**src/rtl/ula_pkg.sv**
```systemverilog
// ---------------------------------------------------------------------------
// ula_pkg
// Shared types for the ULA initiator: operation codes, modo encodings, the
// 16-bit command record carried through the command queue, and the driver
// FSM state encoding.
// ---------------------------------------------------------------------------
package ula_pkg;

  // Operation codes. The meaning depends on modo: arithmetic name first,
  // logic name second.
  typedef enum logic [2:0] {
    OP_ADD_AND    = 3'b000,
    OP_SUB_NAND   = 3'b001,
    OP_INC_XOR    = 3'b010,
    OP_DEC_OR     = 3'b011,
    OP_PASSA_NOR  = 3'b100,
    OP_PASSA_XNOR = 3'b101,
    OP_PASSA_NOTA = 3'b110,
    OP_PASSA_PASS = 3'b111
  } ula_op_t;

  localparam logic MODO_LOGICA = 1'b1;
  localparam logic MODO_ARIT   = 1'b0;

  // One queued operation: {a, b, op, modo} = 6 + 6 + 3 + 1 bits.
  typedef struct packed {
    logic [5:0] a;
    logic [5:0] b;
    ula_op_t    op;
    logic       modo;
  } ula_cmd_t;

  typedef enum logic [2:0] {
    ST_IDLE    = 3'd0,
    ST_ISSUE   = 3'd1,
    ST_WAIT    = 3'd2,
    ST_CAPTURE = 3'd3,
    ST_RESP    = 3'd4
  } drv_state_t;

endpackage

```
**src/rtl/ula_cmd_fifo.sv**
```systemverilog
// ---------------------------------------------------------------------------
// ula_cmd_fifo
// Synchronous first-word-fall-through queue of ula_cmd_t records.
// Ports:
//   clk, rst_n      clock, asynchronous active-low reset
//   push_i, din_i   write request and data (ignored when full)
//   pop_i           read request (ignored when empty)
//   dout_o          head entry, valid whenever empty_o is low
//   full_o/empty_o  occupancy status
// ---------------------------------------------------------------------------
module ula_cmd_fifo
  import ula_pkg::*;
#(
  parameter int DEPTH = 4
) (
  input  logic     clk,
  input  logic     rst_n,
  input  logic     push_i,
  input  ula_cmd_t din_i,
  input  logic     pop_i,
  output ula_cmd_t dout_o,
  output logic     full_o,
  output logic     empty_o
);

  localparam int AW = (DEPTH > 1) ? $clog2(DEPTH) : 1;
  localparam logic [AW:0]   DEPTH_C  = DEPTH[AW:0];
  localparam logic [AW:0]   CNT_ONE  = {{AW{1'b0}}, 1'b1};
  localparam logic [AW-1:0] PTR_ONE  = {{(AW-1){1'b0}}, 1'b1};

  ula_cmd_t      mem_q [DEPTH];
  logic [AW-1:0] wr_ptr_q;
  logic [AW-1:0] rd_ptr_q;
  logic [AW:0]   count_q;
  logic [AW:0]   count_d;
  logic          push_en_s;
  logic          pop_en_s;

  assign full_o    = (count_q == DEPTH_C);
  assign empty_o   = (count_q == {(AW+1){1'b0}});
  assign push_en_s = push_i & ~full_o;
  assign pop_en_s  = pop_i & ~empty_o;
  assign dout_o    = mem_q[rd_ptr_q];

  // Occupancy update; a simultaneous push and pop leaves it unchanged.
  always_comb begin
    count_d = count_q;
    case ({push_en_s, pop_en_s})
      2'b10:   count_d = count_q + CNT_ONE;
      2'b01:   count_d = count_q - CNT_ONE;
      default: count_d = count_q;
    endcase
  end

  // Storage, pointers and occupancy registers.
  always_ff @(posedge clk or negedge rst_n) begin
    if (!rst_n) begin
      for (int i = 0; i < DEPTH; i++) begin
        mem_q[i] <= '0;
      end
      wr_ptr_q <= '0;
      rd_ptr_q <= '0;
      count_q  <= '0;
    end else begin
      if (push_en_s) begin
        mem_q[wr_ptr_q] <= din_i;
        wr_ptr_q        <= wr_ptr_q + PTR_ONE;
      end
      if (pop_en_s) begin
        rd_ptr_q <= rd_ptr_q + PTR_ONE;
      end
      count_q <= count_d;
    end
  end

endmodule

```
**src/rtl/ula_driver.sv**
```systemverilog
// ---------------------------------------------------------------------------
// ula_driver
// Initiator for a 6-bit ULA. Host commands are queued, issued one at a time
// to the ULA, held for LATENCY cycles while the ULA's registered result and
// lagging zero flag settle, captured, and returned on a valid/ready channel.
// Also counts completed operations and those that overflowed.
// Ports:
//   clk, reset_n                 clock, asynchronous active-low reset
//   cmd_valid/cmd_ready          command handshake
//   cmd_a/b/op/modo              command fields
//   rsp_valid/rsp_ready          response handshake
//   rsp_resultado/overflow/zero  captured ULA outputs
//   ula_a/b/operacao/modo        ULA operand/control inputs
//   ula_reset                    ULA synchronous reset (active high)
//   ula_resultado/overflow/zero  ULA outputs
//   op_count, ovf_count          wrapping statistics counters
// ---------------------------------------------------------------------------
module ula_driver
  import ula_pkg::*;
#(
  parameter int FIFO_DEPTH = 4,
  parameter int LATENCY    = 3,
  parameter int CNT_W      = 16
) (
  input  logic             clk,
  input  logic             reset_n,
  input  logic             cmd_valid,
  output logic             cmd_ready,
  input  logic [5:0]       cmd_a,
  input  logic [5:0]       cmd_b,
  input  logic [2:0]       cmd_op,
  input  logic             cmd_modo,
  output logic             rsp_valid,
  input  logic             rsp_ready,
  output logic [5:0]       rsp_resultado,
  output logic             rsp_overflow,
  output logic             rsp_zero,
  output logic [5:0]       ula_a,
  output logic [5:0]       ula_b,
  output logic [2:0]       ula_operacao,
  output logic             ula_modo,
  output logic             ula_reset,
  input  logic [5:0]       ula_resultado,
  input  logic             ula_overflow,
  input  logic             ula_zero,
  output logic [CNT_W-1:0] op_count,
  output logic [CNT_W-1:0] ovf_count
);

  localparam int WAIT_W = (LATENCY > 1) ? $clog2(LATENCY) : 1;
  localparam logic [WAIT_W-1:0] WAIT_LAST = WAIT_W'(LATENCY - 1);
  localparam logic [WAIT_W-1:0] WAIT_ONE  = WAIT_W'(1);
  localparam logic [CNT_W-1:0]  CNT_ONE   = CNT_W'(1);

  drv_state_t        state_q, state_d;
  logic [WAIT_W-1:0] wait_cnt_q, wait_cnt_d;
  logic [5:0]        ula_a_q, ula_a_d;
  logic [5:0]        ula_b_q, ula_b_d;
  ula_op_t           ula_op_q, ula_op_d;
  logic              ula_modo_q, ula_modo_d;
  logic              rsp_valid_q, rsp_valid_d;
  logic [5:0]        rsp_res_q, rsp_res_d;
  logic              rsp_ovf_q, rsp_ovf_d;
  logic              rsp_zero_q, rsp_zero_d;
  logic [CNT_W-1:0]  op_cnt_q, op_cnt_d;
  logic [CNT_W-1:0]  ovf_cnt_q, ovf_cnt_d;
  logic [1:0]        rst_hold_q, rst_hold_d;
  logic              ula_reset_q, ula_reset_d;

  ula_cmd_t          cmd_s;
  ula_cmd_t          fifo_head_s;
  logic              fifo_full_s;
  logic              fifo_empty_s;
  logic              fifo_pop_s;
  logic              fifo_push_s;

  // Commands are refused while the queue is full and while the ULA is still
  // being held in reset.
  assign cmd_ready   = ~fifo_full_s & ~ula_reset_q;
  assign fifo_push_s = cmd_valid & cmd_ready;

  assign rsp_valid     = rsp_valid_q;
  assign rsp_resultado = rsp_res_q;
  assign rsp_overflow  = rsp_ovf_q;
  assign rsp_zero      = rsp_zero_q;
  assign ula_a         = ula_a_q;
  assign ula_b         = ula_b_q;
  assign ula_operacao  = ula_op_q;
  assign ula_modo      = ula_modo_q;
  assign ula_reset     = ula_reset_q;
  assign op_count      = op_cnt_q;
  assign ovf_count     = ovf_cnt_q;

  // Pack the host command fields into a queue record.
  always_comb begin
    cmd_s.a    = cmd_a;
    cmd_s.b    = cmd_b;
    cmd_s.op   = ula_op_t'(cmd_op);
    cmd_s.modo = cmd_modo;
  end

  ula_cmd_fifo #(
    .DEPTH (FIFO_DEPTH)
  ) u_fifo (
    .clk     (clk),
    .rst_n   (reset_n),
    .push_i  (fifo_push_s),
    .din_i   (cmd_s),
    .pop_i   (fifo_pop_s),
    .dout_o  (fifo_head_s),
    .full_o  (fifo_full_s),
    .empty_o (fifo_empty_s)
  );

  // ULA reset stretch: stays high through the first two edges after release
  // and drops on the third, so the ULA sees at least two synchronous resets.
  always_comb begin
    if (rst_hold_q != 2'd0) begin
      rst_hold_d = rst_hold_q - 2'd1;
    end else begin
      rst_hold_d = 2'd0;
    end
    ula_reset_d = (rst_hold_d != 2'd0);
  end

  // Reset-stretch registers.
  always_ff @(posedge clk or negedge reset_n) begin
    if (!reset_n) begin
      rst_hold_q  <= 2'd3;
      ula_reset_q <= 1'b1;
    end else begin
      rst_hold_q  <= rst_hold_d;
      ula_reset_q <= ula_reset_d;
    end
  end

  // FSM next state plus datapath next values. ULA inputs change only in
  // ISSUE, so they are stable through WAIT/CAPTURE and keep the last issued
  // command while idle or waiting on the host.
  always_comb begin
    state_d     = state_q;
    fifo_pop_s  = 1'b0;
    wait_cnt_d  = wait_cnt_q;
    ula_a_d     = ula_a_q;
    ula_b_d     = ula_b_q;
    ula_op_d    = ula_op_q;
    ula_modo_d  = ula_modo_q;
    rsp_valid_d = rsp_valid_q;
    rsp_res_d   = rsp_res_q;
    rsp_ovf_d   = rsp_ovf_q;
    rsp_zero_d  = rsp_zero_q;
    op_cnt_d    = op_cnt_q;
    ovf_cnt_d   = ovf_cnt_q;
    case (state_q)
      ST_IDLE: begin
        if (!fifo_empty_s) begin
          state_d = ST_ISSUE;
        end else begin
          state_d = ST_IDLE;
        end
      end
      ST_ISSUE: begin
        fifo_pop_s = 1'b1;
        ula_a_d    = fifo_head_s.a;
        ula_b_d    = fifo_head_s.b;
        ula_op_d   = fifo_head_s.op;
        ula_modo_d = fifo_head_s.modo;
        wait_cnt_d = '0;
        state_d    = ST_WAIT;
      end
      ST_WAIT: begin
        if (wait_cnt_q == WAIT_LAST) begin
          state_d = ST_CAPTURE;
        end else begin
          wait_cnt_d = wait_cnt_q + WAIT_ONE;
        end
      end
      ST_CAPTURE: begin
        rsp_res_d   = ula_resultado;
        rsp_ovf_d   = ula_overflow;
        rsp_zero_d  = ula_zero;
        rsp_valid_d = 1'b1;
        op_cnt_d    = op_cnt_q + CNT_ONE;
        if (ula_overflow) begin
          ovf_cnt_d = ovf_cnt_q + CNT_ONE;
        end else begin
          ovf_cnt_d = ovf_cnt_q;
        end
        state_d = ST_RESP;
      end
      ST_RESP: begin
        if (rsp_ready) begin
          rsp_valid_d = 1'b0;
          if (!fifo_empty_s) begin
            state_d = ST_ISSUE;
          end else begin
            state_d = ST_IDLE;
          end
        end else begin
          state_d = ST_RESP;
        end
      end
      default: begin
        state_d = ST_IDLE;
      end
    endcase
  end

  // FSM state and datapath registers.
  always_ff @(posedge clk or negedge reset_n) begin
    if (!reset_n) begin
      state_q     <= ST_IDLE;
      wait_cnt_q  <= '0;
      ula_a_q     <= 6'd0;
      ula_b_q     <= 6'd0;
      ula_op_q    <= OP_ADD_AND;
      ula_modo_q  <= 1'b0;
      rsp_valid_q <= 1'b0;
      rsp_res_q   <= 6'd0;
      rsp_ovf_q   <= 1'b0;
      rsp_zero_q  <= 1'b0;
      op_cnt_q    <= '0;
      ovf_cnt_q   <= '0;
    end else begin
      state_q     <= state_d;
      wait_cnt_q  <= wait_cnt_d;
      ula_a_q     <= ula_a_d;
      ula_b_q     <= ula_b_d;
      ula_op_q    <= ula_op_d;
      ula_modo_q  <= ula_modo_d;
      rsp_valid_q <= rsp_valid_d;
      rsp_res_q   <= rsp_res_d;
      rsp_ovf_q   <= rsp_ovf_d;
      rsp_zero_q  <= rsp_zero_d;
      op_cnt_q    <= op_cnt_d;
      ovf_cnt_q   <= ovf_cnt_d;
    end
  end

endmodule

```
**config.mk**
```make
export PLATFORM = asap7
export DESIGN_NAME = ula_driver
export DESIGN_NICKNAME = d
export VERILOG_FILES = /design/src/rtl/ula_pkg.sv /design/src/rtl/ula_cmd_fifo.sv /design/src/rtl/ula_driver.sv
export SDC_FILE = /design/constraint.sdc
export NUM_CORES = 1
export LEC_CHECK = 0
export ABC_CLOCK_PERIOD_IN_PS = 690
export BUFFER_PORTS_ARGS = -buffer_cell BUFx2_ASAP7_75t_R
export CAP_MARGIN = 30
export CORE_MARGIN = 0.5
export CORE_UTILIZATION = 60
export CORNER = BC
export CTS_CLUSTER_SIZE = 10
export DETAILED_ROUTE_END_ITERATION = 6
export PLACE_DENSITY_LB_ADDON = 0.08
export SKIP_CTS_REPAIR_TIMING = 1
export SLEW_MARGIN = 15
export SYNTH_ARGS = -nofsm -noshare
export SYNTH_HDL_FRONTEND = slang
export SYNTH_HIERARCHICAL = 1
export SYNTH_MINIMUM_KEEP_SIZE = 0
export SYNTH_SLANG_ARGS = --single-unit
```
**constraint.sdc**
```tcl
# times in ps, capacitances in fF
create_clock -name clk -period 690 [get_ports clk]
set_input_delay 34.5 -clock clk [delete_from_list [all_inputs] [get_ports clk]]
set_output_delay 34.5 -clock clk [all_outputs]
set_load 2 [all_outputs]
```
==> flow_metrics.tcl <==
set metrics [dict create \
    cts_max_level 4 \
    dr_wl_m4_um 150 \
    nets 951 \
    ant_nets 0 \
    dr.pass1.iters 4 \
    worst_slew_pin_slew_ps 138 \
    path_delay_family "simple AND/OR/NAND/NOR gates" \
    drc 0 \
    synth_comb_area_leader "simple AND/OR/NAND/NOR gates" \
    start_util_pct 61.2 \
    hp-class "in -> reg" \
    rows 47 \
    port_buffers 86 \
    worst-endpoint-required_ps 737 \
    min_to "u_fifo/mem_q[12]" \
    critPathArrivalTime_ps 342 \
    synth-adder-area-share_pct 0 \
    synth_xor_area_share_pct 5.56 \
    grt_pass1_wl_um 2800 \
    grt_pass1_vias 6164 \
    netlist_area_um2 99.4 \
    timing_hold_violations_final 1 \
    whs_ps -0.225 \
    avgViaCountPerCell 6.46 \
    cts_buffers 17 \
    grt_max_degree 67 \
    min_path_cells 3 \
    worstSetupStartpointType "flop" \
    setup_ws_ps 395 \
    yosys.area_share.simple_pct 18.2 \
    syn_area_per_cell_um2 0.147 \
    worst_path_max_delay_cell "DFFASRHQNx1" \
    gp_congestion 0.577 \
    synth_compound_area_share_pct 16.0 \
    run_status "finished, violations left" \
    path_clk_slew_ps 11 \
    leakagePower_nw 59.8 \
    wirelength_m2_um 635 \
    ios 87 \
    layout-drive-gt1-share_pct 32.3 \
    fmax_mhz 3390 \
    critPathMaxStageDelay_ps 66 \
    num_antenna_cells 0 \
    r2r_start "u_fifo/count_q[1]" \
    finalSetupViolCount 0 \
    syn2layout_area_growth_pct 21.9 \
    die_h_um 13.9 \
    synth_top_area_cell "DFFASRHQNx1" \
    drt-initial-drc-count 158 \
    synthTopCellsByArea "DFFASRHQNx1, AO21x1, NAND2x1, OA21x2, INVx1" \
    ff2ff_setup_slack_ps 395 \
    drv_slew 0 \
    grt_use_total_pct 11.2 \
    clockBufferDepth 2 \
    ys_warn_count 33 \
    synth_top_area_share_pct 51.9 \
    num_vias 6652 \
    worstSetupPathType "reg -> reg" \
    cts-root-buf "BUFx4" \
    fin_worst_skew_ps 7.31 \
    finalCritPeriodShare_pct 42.7 \
    route.m3.wl_um 925 \
    post-place-ws_ps 387 \
    timing.rr.end "u_fifo/mem_q[54]" \
    ys_seq_elements 136 \
    worst-path-buf-inv 3 \
    hp-start "cmd_a[2]" \
    die-area_um2 192 \
    clkLatencyLatePin_ps 64 \
    fin_util_pct 74.6 \
    ys_seq_area_share_pct 51.9 \
    avgRoutedWirePerCell_um 1.70 \
    vdd_drop_max_mv 3.96 \
    p_per_area_mw_per_mm2 13000 \
    slew_headroom_pct 56.9 \
    top_layer "M5" \
    cap_viol_max_count 0 \
    syn_inst 675 \
    dp_hpwl_um 1170 \
    totalWireLength_um 1750 \
    rsz0062_at_grt "no" \
    critPathMaxFanout 12 \
    cts_tree "built" \
    overflow 0 \
    clock-sinks 136 \
    path_cells "AND2x2, AND2x2, INVx1, AND3x1, AND3x1, OAI21x1, BUFx6f, BUFx6f, NAND2x1, OA21x2" \
    reg2reg_depth 10 \
    finalCriticalPeriod_ps 295 \
    core_area_um2 162 \
    die_x_um 13.9 \
    end_kind "flop" \
    yosysUniqueCellTypes 30 \
    violations "hold timing" \
    tns_ps 0 \
]
-- registers in the layout, summed over array words and instances, names as in the netlist --
name / flops
state_q: 3
rsp_resultado: 6
rst_hold_q: 2
ula_reset: 1
wait_cnt_q: 2
u_fifo/wr_ptr_q: 2
rsp_zero: 1
ovf_count: 16
ula_a: 6
ula_operacao: 3
u_fifo/count_q: 3
rsp_overflow: 1
u_fifo/rd_ptr_q: 2
ula_b: 6
op_count: 16
rsp_valid: 1
ula_modo: 1
u_fifo/mem_q: 64
-- cell usage after synthesis --
library cell    n
AO211x2         1
BUFx4f          1
BUFx3           5
XNOR2x1         5
TIEHIx1         2
OA21x2         53
AO222x2         1
BUFx6f         11
OR4x1          14
NOR2x1         48
OR5x1           4
AO21x1         67
AND4x1          2
INVx3           1
OA211x2        18
OR3x1          17
INVx1         104
NAND2x2         2
OAI21x1         7
NAND2x1        67
DFFASRHQNx1   136
AO22x1          1
XNOR2x2        27
AOI22x1         1
AND3x1         25
BUFx2          21
AO21x2         10
AND2x2         12
XOR2x2          2
OR2x2          10
-- power by group --
group / internal [W] / switching [W] / total [W]
registers: 0.000446 / 0.000113 / 0.000559
clock network: 0.000240 / 0.000114 / 0.000354
logic: 0.000356 / 0.000303 / 0.000660
total: 0.00104 / 0.000531 / 0.00157
-- cells by family after synthesis --
family	Yosys count
xor+xnor	34
other cells	2
simple gates	201
buf+inv	143
compound gates	159
flops	136
-- cell type report --
cell class / count / area (µm²)
Inverter: 105 / 4.62
Clock inverter: 2 / 0.146
Clock buffer: 30 / 5.95
Tap cell: 94 / 2.74
Fill cell: 811 / 41.2
Tie cell: 136 / 5.95
Sequential cell: 136 / 51.6
Timing Repair Buffer: 133 / 10.8
Multi-Input combinational cell: 394 / 39.5
-- how the worst max path moves through the flow --
stage,endpoint,depth (start not counted),slack (ps),start
floorplan,u_fifo/mem_q[49],10,457,u_fifo/count_q[0]
global placement,u_fifo/mem_q[54],8,393,u_fifo/count_q[1]
detailed placement,u_fifo/mem_q[53],8,387,u_fifo/count_q[1]
CTS,u_fifo/mem_q[53],8,382,u_fifo/count_q[1]
global route,u_fifo/mem_q[58],10,387,u_fifo/count_q[1]
finish,u_fifo/mem_q[54],10,395,u_fifo/count_q[1]
-- routing by layer --
metal | GRT usage, % | up-vias
M5 | 3.53 | 0
M3 | 23.0 | 384
M2 | 25.7 | 3686
M1 | - | 2514
M6 | 0 | 0
M4 | 2.75 | 68
M7 | 0 | -
-- worst reg2reg max path, stage delays in order (launching register included) --
cell	delay, ps
DFFASRHQNx1	66
AND2x2	28
AND2x2	16
INVx1	8
AND3x1	30
AND3x1	23
OAI21x1	33
BUFx6f	29
BUFx6f	21
NAND2x1	12
OA21x2	17
-- through the flow --
step | hold slack [ps] | cell area (µm²) | total power, W | std cells
3_3_place_gp | 36.6 | 111 | 0.00119 | 953
2_1_floorplan | 8.71 | 105 | 0.00113 | 809
6_report | -0.225 | 121 | 0.00157 | 1030
4_1_cts | -21.4 | 117 | 0.00156 | 987
3_5_place_dp | 37.4 | 111 | 0.00121 | 955
5_1_grt | 0.161 | 121 | 0.00162 | 1030
-- cells in the final DEF (no fill, tap or decap), types with 5 or more instances in the layout --
cell type,n
TIEHIx1,136
BUFx10,16
DFFASRHQNx1,136
XNOR2x1,5
AO21x2,10
OR3x1,17
AND2x2,12
OAI21x1,7
BUFx2,125
NAND2x1,67
INVx1,104
BUFx12,8
OR4x1,14
XNOR2x2,27
OA21x2,53
BUFx8,5
AND3x1,25
AO21x1,67
OR2x2,10
OA211x2,18
NOR2x1,48
(Power assumes the default switching activity.)
